`src/rtl/decode_stage.sv`:
```
// Registered picoRISC decode stage: one opcode per cycle in, registered controls out one cycle later.
// Branches may park in BRWAIT until the branch switch resolves or the wait limit expires.
module decode_stage #(
    parameter int              OPW      = 6,
    parameter int              FLAGW    = 4,
    parameter int              ALUW     = 3,
    parameter int              WAIT_MAX = 255,
    parameter logic [ALUW-1:0] ALU_ADD  = 3'b010,
    parameter logic [ALUW-1:0] ALU_MUL  = 3'b011,
    parameter logic [ALUW-1:0] ALU_PASS = 3'b000
) (
    input  logic             clk,
    input  logic             reset,
    input  logic [OPW-1:0]   opcode,
    input  logic             instr_valid,
    output logic             instr_ready,
    input  logic [FLAGW-1:0] flags,
    input  logic             ready,
    input  logic             br_cond,
    output logic             dec_valid,
    output logic             pc_incr,
    output logic             pc_absbranch,
    output logic             pc_relbranch,
    output logic [ALUW-1:0]  ALUfunc,
    output logic             imm,
    output logic             w,
    output logic             store,
    output logic             disp,
    output logic             illegal,
    output logic [7:0]       wait_cnt
);

    localparam logic [OPW-1:0] OP_NOP  = OPW'(6'b000000);
    localparam logic [OPW-1:0] OP_ADD  = OPW'(6'b000001);
    localparam logic [OPW-1:0] OP_ADDI = OPW'(6'b000010);
    localparam logic [OPW-1:0] OP_ADDF = OPW'(6'b000011);
    localparam logic [OPW-1:0] OP_MUL  = OPW'(6'b000100);
    localparam logic [OPW-1:0] OP_MULI = OPW'(6'b000101);
    localparam logic [OPW-1:0] OP_DISP = OPW'(6'b000110);
    localparam logic [OPW-1:0] OP_ST   = OPW'(6'b000111);
    localparam logic [OPW-1:0] OP_BREL = OPW'(6'b100000);
    localparam logic [OPW-1:0] OP_BABS = OPW'(6'b100001);

    localparam bit         TIMEOUT_EN = (WAIT_MAX != 0);
    localparam logic [7:0] WAIT_LAST  = 8'(WAIT_MAX - 1);

    typedef enum logic [1:0] {
        RUN    = 2'd0,
        BRWAIT = 2'd1,
        FLUSH  = 2'd2
    } state_t;

    state_t state_q, state_d;
    logic [FLAGW-1:0] flags_q, flags_d;
    logic [ALUW-1:0]  alu_func_q, alu_func_d;
    logic [7:0]       wait_cnt_q, wait_cnt_d;
    logic instr_ready_q, instr_ready_d;
    logic dec_valid_q, dec_valid_d;
    logic pc_incr_q, pc_incr_d;
    logic pc_abs_q, pc_abs_d;
    logic pc_rel_q, pc_rel_d;
    logic imm_q, imm_d;
    logic w_q, w_d;
    logic store_q, store_d;
    logic disp_q, disp_d;
    logic illegal_q, illegal_d;
    logic br_abs_q, br_abs_d;
    logic accept, br_go;

    assign accept = instr_valid & instr_ready_q;
    assign br_go  = (ready != br_cond);

    always_comb begin
        state_d       = state_q;
        flags_d       = flags_q;
        br_abs_d      = br_abs_q;
        wait_cnt_d    = 8'd0;
        alu_func_d    = ALU_PASS;
        dec_valid_d   = 1'b0;
        pc_incr_d     = 1'b0;
        pc_abs_d      = 1'b0;
        pc_rel_d      = 1'b0;
        imm_d         = 1'b0;
        w_d           = 1'b0;
        store_d       = 1'b0;
        disp_d        = 1'b0;
        illegal_d     = 1'b0;

        case (state_q)
            RUN: begin
                if (accept) begin
                    dec_valid_d = 1'b1;
                    pc_incr_d   = 1'b1;
                    case (opcode)
                        OP_NOP: ;
                        OP_ADD: begin
                            alu_func_d = ALU_ADD;
                            w_d        = 1'b1;
                        end
                        OP_ADDI: begin
                            alu_func_d = ALU_ADD;
                            w_d        = 1'b1;
                            imm_d      = 1'b1;
                        end
                        OP_ADDF: begin
                            alu_func_d = ALU_ADD;
                            w_d        = 1'b1;
                            flags_d    = flags;
                        end
                        OP_MUL: begin
                            alu_func_d = ALU_MUL;
                            w_d        = 1'b1;
                        end
                        OP_MULI: begin
                            alu_func_d = ALU_MUL;
                            w_d        = 1'b1;
                            imm_d      = 1'b1;
                        end
                        OP_DISP: disp_d  = 1'b1;
                        OP_ST:   store_d = 1'b1;
                        OP_BREL, OP_BABS: begin
                            pc_incr_d = 1'b0;
                            br_abs_d  = (opcode == OP_BABS);
                            if (br_go) begin
                                pc_abs_d = (opcode == OP_BABS);
                                pc_rel_d = (opcode == OP_BREL);
                                state_d  = FLUSH;
                            end else begin
                                dec_valid_d = 1'b0;
                                state_d     = BRWAIT;
                            end
                        end
                        default: illegal_d = 1'b1;
                    endcase
                end
            end
            BRWAIT: begin
                // branch resolution takes priority over the timeout
                if (br_go) begin
                    dec_valid_d = 1'b1;
                    pc_abs_d    = br_abs_q;
                    pc_rel_d    = ~br_abs_q;
                    state_d     = FLUSH;
                end else if (TIMEOUT_EN && (wait_cnt_q == WAIT_LAST)) begin
                    dec_valid_d = 1'b1;
                    pc_incr_d   = 1'b1;
                    state_d     = RUN;
                end else begin
                    wait_cnt_d = (wait_cnt_q == 8'hFF) ? 8'hFF : wait_cnt_q + 8'd1;
                end
            end
            FLUSH:   state_d = RUN;
            default: state_d = RUN;
        endcase

        instr_ready_d = (state_d != BRWAIT);
    end

    always_ff @(posedge clk) begin
        if (reset) begin
            state_q       <= RUN;
            flags_q       <= '0;
            br_abs_q      <= 1'b0;
            wait_cnt_q    <= 8'd0;
            alu_func_q    <= '0;
            instr_ready_q <= 1'b0;
            dec_valid_q   <= 1'b0;
            pc_incr_q     <= 1'b0;
            pc_abs_q      <= 1'b0;
            pc_rel_q      <= 1'b0;
            imm_q         <= 1'b0;
            w_q           <= 1'b0;
            store_q       <= 1'b0;
            disp_q        <= 1'b0;
            illegal_q     <= 1'b0;
        end else begin
            state_q       <= state_d;
            flags_q       <= flags_d;
            br_abs_q      <= br_abs_d;
            wait_cnt_q    <= wait_cnt_d;
            alu_func_q    <= alu_func_d;
            instr_ready_q <= instr_ready_d;
            dec_valid_q   <= dec_valid_d;
            pc_incr_q     <= pc_incr_d;
            pc_abs_q      <= pc_abs_d;
            pc_rel_q      <= pc_rel_d;
            imm_q         <= imm_d;
            w_q           <= w_d;
            store_q       <= store_d;
            disp_q        <= disp_d;
            illegal_q     <= illegal_d;
        end
    end

    assign instr_ready  = instr_ready_q;
    assign dec_valid    = dec_valid_q;
    assign pc_incr      = pc_incr_q;
    assign pc_absbranch = pc_abs_q;
    assign pc_relbranch = pc_rel_q;
    assign ALUfunc      = alu_func_q;
    assign imm          = imm_q;
    assign w            = w_q;
    assign store        = store_q;
    assign disp         = disp_q;
    assign illegal      = illegal_q;
    assign wait_cnt     = wait_cnt_q;

endmodule
```
`config.mk`:
```
export PLATFORM = asap7
export DESIGN_NAME = decode_stage
export DESIGN_NICKNAME = d
export VERILOG_FILES = /design/src/rtl/decode_stage.sv
export SDC_FILE = /design/constraint.sdc
export NUM_CORES = 1
export LEC_CHECK = 0
export ABC_AREA = 1
export BUFFER_PORTS_ARGS = -buffer_cell BUFx2_ASAP7_75t_R
export CORE_UTILIZATION = 25
export CORNER = TC
export CTS_BUF_LIST = BUFx2_ASAP7_75t_R
export CTS_CLUSTER_DIAMETER = 20
export CTS_CLUSTER_SIZE = 28
export DETAILED_ROUTE_END_ITERATION = 8
export HOLD_SLACK_MARGIN = 10.0
export PLACE_DENSITY = 0.47
export SYNTH_ARGS = -nofsm -noshare
export SYNTH_HDL_FRONTEND = slang
export SYNTH_SLANG_ARGS = --single-unit
```
`constraint.sdc`:
```
# times in ps, capacitances in fF
create_clock -name clk -period 270 [get_ports clk]
set_input_delay 27 -clock clk [delete_from_list [all_inputs] [get_ports clk]]
set_output_delay 27 -clock clk [all_outputs]
set_load 5 [all_outputs]
```
==> out/qor.yml, run 1 <==
setup_viol: 0
m2_usage_pct: 8.31
synth_flop_cell: "DFFHQNx1"
start_util_pct: 25.6
timing.setup.tns_ps: 0
fin_util_pct: 31.6
whs_path_depth: 3
grt_max_degree: 13
die_h_um: 10.8
fillers: 388
async_flop_share_pct: 0
n_antenna_cell: 0
place_inst: 257
max_cap_viol_count: 0
syn_area_um2: 19.2
post_cts_resized: 0
ioPinCount: 36
numCtsBuffers: 3
startpoint_type: "register"
ant_nets: 0
status: "finished clean"
avgSynthCellArea_um2: 0.116
die_area_um2: 116
final.setup_skew_ps: 5.38
clk_pin_slew_ps: 42
ys_ff_latch: 23
ys_seq_area_share_pct: 34.9
cts_sinks: 23
wl_m2_um: 140
route.detailed.drc: 0
cts_setup_buffers: 0
grt_use_total_pct: 3.59
grt.m4_usage_pct: 1.08
grt.overflow.total: 0
p_leak_nw: 19.3
portBuffers: 30
fmax_mhz: 4480
syn2layout_area_growth_pct: 23.4
place_congestion: 0.500
synth.largest_area_cell: "DFFHQNx1"
first_pass_iters: 2
wl_m4_um: 19
wl_m3_um: 128
crit_path_end_kind: "register"
crit_arrival_ps: 263
clk_path_buf_depth: 2
tightest_slew_ps: 68.1
die_x_um: 10.8
dp_hpwl_um: 257
ys_types: 24
relSlewSlack_pct: 78.7
finalHoldViolations: 0
synth_common_cells: "33 x INVx1, 31 x NOR2x1, 23 x DFFHQNx1"
worstPathRequired_ps: 309
grt_pass1_vias: 1253
ys_warn_count: 1
clk_latency_ps: 50
drt-total-wl_um: 309
yosysMostFrequentCell: "INVx1"
wl_per_cell_um: 1.17
ctsHtreeMaxLevel: 1
cts_tree: "done"
grt_pass1_wl_um: 523
grt_setup_unrepaired: "no"
syn-num-nets: 180
fin_cells: 265
peakVddDrop_mv: 1.59
crit_type: "reg2reg"
reg2reg_depth: 6
powerDensity_nw_per_um2: 7120
finalPower_mw: 0.169
netlist_top_cells_area: "DFFHQNx1 35%, NOR2x1 14%, NAND2x1 8.6%"
num_rows: 32
synth_top_area_share_pct: 34.9
vias: 1236
grt.m3_usage_pct: 6.22
coreArea_um2: 75.1
via_per_inst: 4.66
syn-instance-count: 165
critPathMaxFanout: 7
drive_above_1_share_pct: 28.9
nNetsFinal: 217
period_minus_slack_ps: 223
fin_crit_sh_pct: 82.7
drt-initial-drc-count: 25
top_usage_layer: "M2"
slew_viol_final: 0
clock-root-buffer: "BUFx2"
hold_class: "in2reg"
==> cells in the final DEF (no fill, tap or decap) <==
cell,netlist,layout
BUFx2,2,38
INVx1,33,33
NOR2x1,31,31
DFFHQNx1,23,23
NAND2x1,19,19
AOI21x1,13,13
OAI21x1,8,8
AND2x2,5,5
NOR2x2,4,4
OR3x1,4,4
AND3x1,4,4
NOR3x1,3,3
AO21x1,3,3
INVx2,2,2
NAND2x2,2,2
INVx4,1,1
NAND3x2,1,1
NAND3x1,1,1
XNOR2x2,1,1
INVx3,1,1
XOR2x2,1,1
OA22x2,1,1
OA21x2,1,1
TIELOx1,1,1
==> power breakdown <==
group          switching [mW]  internal (mW)
sequential           0.000369          0.101
combinational          0.0138        0.00768
clock                  0.0310         0.0152
==> layer usage <==
layer,vias to the layer above,share of wire [%]
M1,564,-
M2,612,45
M5,0,6.5
M6,0,0
M7,-,0
M3,40,41
M4,20,6.1
==> critical path: stages (launching register included) <==
cell and delay (ps):
DFFHQNx1 85, NOR2x2 30, NAND2x2 33, INVx1 22
AOI21x1 16, NOR2x1 14, NOR2x1 13
==> cell type report <==
type                       instances  area, um2  share of cell area [%]
clock buffer                       4      0.292                    1.23
inverter                          37       1.72                    7.26
multi-input combinational        102       10.6                    44.7
sequential                        23       6.71                    28.3
tie                                1     0.0437                   0.185
timing repair buffer              34       2.48                    10.5
tap                               64       1.87                    7.87
==> cell families (layout without fill, tap and decap cells) <==
| group | Yosys count | after routing | share of synthesized area [%] |
|---|---|---|---|
| AO/OA/AOI/OAI | 26 | 26 | 15.4 |
| AND/OR/NAND/NOR | 74 | 74 | 38.1 |
| buffers and inverters | 39 | 75 | 9.71 |
| XOR/XNOR | 2 | 2 | 1.67 |
| other | 1 | 1 | 0.228 |
| flip-flops | 23 | 23 | 34.9 |
==> timing repair <==
item,CTS,global route
endpoints found under the setup margin,0,0
hold endpoints to repair,6,0
hold buffers,4,0
==> through the flow <==
stage	setup WS, ps	instance area [um2]	hold WS (ps)
6_report	46.7	23.7	18.0
5_1_grt	35.1	23.7	16.5
4_1_cts	46.2	23.7	16.1
3_5_place_dp	48.6	23.1	48.1
3_3_place_gp	46.6	23.1	47.9
2_1_floorplan	59.3	19.2	21.7
==> sequential cells by signal, summed over array words and instances (netlist names) <==
name	count
store	1
br_abs_q	1
ALUfunc	2
pc_relbranch	1
wait_cnt	8
w	1
instr_ready	1
disp	1
dec_valid	1
pc_incr	1
pc_absbranch	1
illegal	1
imm	1
state_q	2
==> final timing paths <==
kind                           from  slack, ps                       to
max          wait_cnt[1]$_SDFF_PP0_         47   wait_cnt[6]$_SDFF_PP0_
min                       opcode[0]         18          disp$_SDFF_PP0_
max reg2reg  wait_cnt[1]$_SDFF_PP0_         47   wait_cnt[6]$_SDFF_PP0_
min reg2reg   br_abs_q$_SDFFE_PP0P_         66  pc_absbranch$_SDFF_PP0_
Note: power is estimated with default switching activity, not from simulation.
==> run 2, diff against run 1 <==
- PLACE_DENSITY: 0.47 -> 0.48
- clock period: 270 -> 205 ps (I/O delays scaled with it)
==> out/qor.yml, run 2 (synthesis results as in run 1) <==
via_per_inst: 4.61  # -1.2%
crit_path_end_kind: "primary output"
die_x_um: 10.8  # unchanged
coreArea_um2: 75.1  # unchanged
vias: 1323  # +7.0%
place_ws_ps: 1.01  # -47.6 ps
largest_register_ff_count: 8  # unchanged
r2r_slack_ps: 6  # -40 ps
fin_util_pct: 34.3  # +2.8 points
status: "finished clean"
portBuffers: 30  # unchanged
mostFrequentLayoutCell: "BUFx2"
finalHoldViolations: 0  # unchanged
ctsHtreeMaxLevel: 1  # unchanged
tightest_slew_ps: 69.6  # +1.45 ps
clk_path_buf_depth: 2  # unchanged
nNetsFinal: 239  # +10%
place_area_um2: 24.3  # +5.0%
fin_crit_sh_pct: 97.2
crit_arrival_ps: 179  # -84 ps
cts_sinks: 23  # unchanged
n_antenna_cell: 0  # unchanged
grt_pass1_vias: 1369  # +9.3%
whs_endpoint: "illegal$_SDFF_PP0_"
powerDensity_nw_per_um2: 8750  # +23%
num_rows: 32  # unchanged
die_h_um: 10.8  # unchanged
die_area_um2: 116  # unchanged
dp_hpwl_um: 267  # +3.6%
place_congestion: 0.507  # +1.4%
slew_viol_final: 0  # unchanged
final.setup_skew_ps: 4.37  # -1.00 ps
r2r_end: "dec_valid$_SDFF_PP0_"
reg2reg_depth: 7  # +1
drt-total-wl_um: 327  # +5.8%
whs_path_depth: 3  # unchanged
drt-initial-drc-count: 17  # -32%
finalPower_mw: 0.225  # +34%
numCtsBuffers: 3  # unchanged
start_util_pct: 25.6  # unchanged
peakVddDrop_mv: 1.99  # +25%
final_cell_area_um2: 25.8  # +8.7%
cts_tree: "done"
startpoint_type: "register"
crit_type: "reg2out"
hold_class: "in2reg"
setup_viol: 0  # unchanged
ant_nets: 0  # unchanged
final_cell_mix: "37 x BUFx2, 30 x NOR2x1, 29 x INVx1, 23 x BUFx3, 22 x DFFHQNx1"
route.detailed.drc: 0  # unchanged
critPathMaxFanout: 4  # -3
r2r-start: "wait_cnt[0]$_SDFF_PP0_"
ioPinCount: 36  # unchanged
fmax_mhz: 5020
setup_ws_ps: 5.76  # -41.0 ps
syn2layout_area_growth_pct: 34.1
grt_setup_unrepaired: "yes"
clk_pin_slew_ps: 41  # about the same
clock-root-buffer: "BUFx2"
fillers: 408  # +5.2%
drive_above_1_share_pct: 38.6  # +9.7 points
grt_max_degree: 13  # unchanged
grt_pass1_wl_um: 554  # +5.9%
register_area_um2: 6.72  # +0.22%
wl_per_cell_um: 1.14  # -2.3%
worstHoldStart: "opcode[5]"
grt.overflow.total: 0  # unchanged
relSlewSlack_pct: 78.3  # -0.45 points
max_cap_viol_count: 0  # unchanged
multi_input_area_um2: 10.7  # +0.55%
worstPathRequired_ps: 185  # -125 ps
p_leak_nw: 23.7  # +23%
clk_latency_ps: 50  # about the same
period_minus_slack_ps: 199
grt_use_total_pct: 3.79  # +0.20 points
first_pass_iters: 2  # unchanged
[run 2: cell count changes in the layout (fill, tap and decap cells not counted), sizes merged]
cell	change
BUF	+22
[run 2: timing repair]
item / CTS / global route
pin swaps: 2 / 13
setup endpoints to repair: 6 / 13
hold endpoints to repair: 6 / 0
setup buffers: 2 / 5
hold buffers: 6 / 0
gates resized for setup: 4 / 4
[run 2: stage by stage]
step / cells / hold WS (ps) / setup TNS (ps)
floorplan: 165 / 15.2 / 0
finish: 287 / 10.6 / 0
global route: 287 / 11.1 / -13.7
detailed placement: 270 / 43.1 / 0
CTS: 282 / 10.2 / 0
global placement: 270 / 42.5 / 0
[run 2: how the worst max path moves through the flow]
stage                                 startpoint                     end  slack (ps)  cells after the start
after CTS                 wait_cnt[2]$_SDFF_PP0_  wait_cnt[2]$_SDFF_PP0_         0.5                      6
after detailed placement  wait_cnt[2]$_SDFF_PP0_  wait_cnt[2]$_SDFF_PP0_           1                      6
after floorplan           wait_cnt[0]$_SDFF_PP0_  wait_cnt[6]$_SDFF_PP0_           1                      6
final                     wait_cnt[0]$_SDFF_PP0_             wait_cnt[0]           6                      2
after global placement    wait_cnt[2]$_SDFF_PP0_  wait_cnt[3]$_SDFF_PP0_           4                      6
after global routing      wait_cnt[0]$_SDFF_PP0_    dec_valid$_SDFF_PP0_          -6                      7
[run 2: power by group]
part | switching (mW) | total, mW | internal (mW)
Clock | 0.0420 | 0.0620 | 0.0200
Combinational | 0.0187 | 0.0304 | 0.0117
Sequential | 0.000481 | 0.133 | 0.133
Total | 0.0612 | 0.225 | 0.164
[run 2: critical path, cell delays in order, from the launching register on]
cell and delay [ps]:
DFFHQNx1 77, INVx1 23, BUFx3 28
[run 2: metal layers]
layer / routed length, um / track usage (%) / vias up
M6: 0 / 0 / 0
M7: 0 / 0 / -
M1: - / - / 608
M2: 146 / 8.44 / 648
M4: 17 / 1.04 / 24
M3: 139 / 6.82 / 43
M5: 24 / 2.42 / 0
[run 2: layout make-up]
class / count / share of cell area (%)
Sequential cell: 23 / 26.1
Tie cell: 1 / 0.170
Tap cell: 64 / 7.24
Timing Repair Buffer: 56 / 17.1
Inverter: 37 / 6.90
Multi-Input combinational cell: 102 / 41.3
Clock buffer: 4 / 1.13
==> run 3, diff against run 2 <==
- CORE_UTILIZATION: 25 -> 50
- GPL_TIMING_DRIVEN: not set -> 0
- PLACE_DENSITY: 0.48 -> 0.81
- RECOVER_POWER: not set -> 25
==> out/qor.yml, run 3 (synthesis results as in run 1) <==
grt_pass1_wl_um: 546  # -1.4%
whs_endpoint: "state_q[1]$_SDFF_PP0_"
drt-initial-drc-count: 7  # -10
numCtsBuffers: 3  # unchanged
finalPower_mw: 0.225  # -0.34%
via_per_inst: 5.17  # +12%
first_pass_iters: 2  # unchanged
wl_per_cell_um: 1.21  # +6.3%
drt-total-wl_um: 316  # -3.4%
pwr-share-clk_pct: 27.1  # -0.4 points
worstHoldStart: "instr_valid"
switching_share_pct: 27.8  # +0.65 points
wl_m4_um: 22  # +29%
peakVddDrop_mv: 3.56  # +79%
wl_m3_um: 171  # +23%
fin_crit_sh_pct: 99.8  # +2.6 points
ctsHtreeMaxLevel: 1  # unchanged
final_cell_mix: "43 x BUFx2, 31 x INVx1, 30 x NOR2x1, 21 x DFFHQNx1, 19 x NAND2x1"
fmax_mhz: 4890  # -2.6%
top_layer_used: "M5"
ioPinCount: 36  # unchanged
grt_pass1_vias: 1386  # +1.2%
combinationalPowerShare_pct: 13.7  # +0.2 points
worstPathRequired_ps: 243  # +59 ps
crit_path_end_kind: "register"
die_h_um: 8.20  # -24%
die_area_um2: 67.2  # -42%
place_congestion: 0.498  # -1.8%
r2r_end: "wait_cnt[7]$_SDFF_PP0_"
portBuffers: 29  # -3.3%
fillers: 195  # -52%
crit_type: "reg2reg"
switchingPower_mw: 0.0624  # +2.0%
vias: 1350  # +2.0%
wl_m2_um: 104  # -29%
slew_viol_final: 0  # unchanged
p_leak_nw: 22.0  # -7.3%
grt_use_total_pct: 6.26  # +2.5 points
p_int_mw: 0.162  # -1.2%
start_util_pct: 52.6  # +27 points
ant_nets: 0  # unchanged
grt.overflow.total: 0  # unchanged
cts_tree: "done"
timing.setup.tns_ps: 0  # unchanged
clk_path_buf_depth: 2  # unchanged
p_seq_share_pct: 59.2  # +0.2 points
whs_path_depth: 4  # +1
startpoint_type: "register"
drive_above_1_share_pct: 36.4  # -2.2 points
slowest_stage: "DFFHQNx1"
relSlewSlack_pct: 79.3  # +1.1 points
cp_cell_sequence: "NOR2x2, INVx2, NOR2x1, NAND2x2, NAND3x2, NOR2x1"
finalHoldViolations: 0  # unchanged
critical_path_buf_inv_count: 1  # -1
r2r-start: "wait_cnt[2]$_SDFF_PP0_"
powerDensity_nw_per_um2: 9150  # +4.6%
syn2layout_area_growth_pct: 27.8
coreArea_um2: 36.6  # -51%
reg2reg_depth: 6  # -1
tightest_slew_ps: 66.1  # -3.46 ps
clk_latency_ps: 50  # about the same
hold_class: "in2reg"
clk_pin_slew_ps: 42  # about the same
crit_arrival_ps: 243  # +64 ps
final.setup_skew_ps: 4.55  # +0.177 ps
largest_register_ff_count: 8  # unchanged
status: "finished clean"
cts_sinks: 23  # unchanged
period_minus_slack_ps: 205  # +5.27 ps
slowest_delay_ps: 70  # -7 ps
die_x_um: 8.20  # -24%
critical_path.top_delay_family: "simple AND/OR/NAND/NOR gates"
dp_hpwl_um: 249  # -6.6%
n_antenna_cell: 0  # unchanged
max_cap_viol_count: 0  # unchanged
setup_viol: 0  # unchanged
r2r_slack_ps: 0.5  # -6 ps
nNetsFinal: 233  # -2.5%
clock-root-buffer: "BUFx2"
route.detailed.drc: 0  # unchanged
crit_path_frequent_cell: "NOR2x1"
grt_max_degree: 15  # +2
critPathMaxFanout: 8  # +4
num_rows: 22  # -31%
mostFrequentLayoutCell: "BUFx2"
grt_setup_unrepaired: "yes"
## run 3: cell count changes in the layout (fill, tap and decap cells not counted), sizes merged
cell / previous run / this run
BUF: 60 / 53
INV: 37 / 38
## run 3: power by group through the flow
stage	logic (mW)	registers (mW)	clock network (mW)
floorplan	0.0195	0.139	0
global placement	0.0270	0.139	0
detailed placement	0.0275	0.139	0
CTS	0.0298	0.133	0.0622
global route	0.0325	0.133	0.0665
finish	0.0308	0.133	0.0609
## run 3: through the flow
step | instance area (um2) | utilization, % | cells | hold slack, ps | setup WS, ps
CTS | 24.2 | 66.1 | 257 | 10.0 | 0.0986
finish | 24.6 | 67.2 | 261 | 10.8 | 0.488
global route | 24.6 | 67.2 | 261 | 10.6 | -4.34
global placement | 22.6 | 61.9 | 238 | 41.6 | -9.33
detailed placement | 22.6 | 61.9 | 238 | 42.1 | -14.3
floorplan | 19.2 | - | 165 | 15.2 | 1.07
## run 3: layout make-up
type,instances,area [um2],share of cell area (%)
multi-input cells,102,10.7,43.4
flip-flops and latches,23,6.74,27.4
repair buffers,48,3.65,14.8
inverters,37,1.75,7.12
well taps,44,1.28,5.22
clock buffers,3,0.219,0.890
plain buffers,2,0.146,0.593
clock inverters,1,0.0875,0.356
tie cells,1,0.0437,0.178
## run 3: worst max-delay path by stage
stage                      startpoint                endpoint  cells after the start
5_1_grt        wait_cnt[6]$_SDFF_PP0_  wait_cnt[2]$_SDFF_PP0_                      5
2_1_floorplan  wait_cnt[0]$_SDFF_PP0_  wait_cnt[6]$_SDFF_PP0_                      6
3_5_place_dp   wait_cnt[0]$_SDFF_PP0_  wait_cnt[6]$_SDFF_PP0_                      6
3_3_place_gp   wait_cnt[0]$_SDFF_PP0_  wait_cnt[6]$_SDFF_PP0_                      6
6_report       wait_cnt[2]$_SDFF_PP0_  wait_cnt[7]$_SDFF_PP0_                      6
4_1_cts        wait_cnt[2]$_SDFF_PP0_  wait_cnt[7]$_SDFF_PP0_                      6
## run 3: metal layers
layer	track usage, %	up-vias
M2	11.7	679
M7	0	-
M5	3.03	0
M1	-	596
M6	0	0
M4	2.15	23
M3	13.6	52
## run 3: tightest hold or removal path, stage by stage
cell and delay [ps]:
BUFx2 15, NAND2x1 15, OA21x2 23, NOR2x1 8
## run 3: repair_timing
item                                    in CTS  in global routing
setup buffers                                8                  0
endpoints found under the setup margin      10                 11
endpoints found under the hold margin        7                  3
resized for setup                            3                  3
pin swaps                                    4                 10
hold buffers                                 7                  4
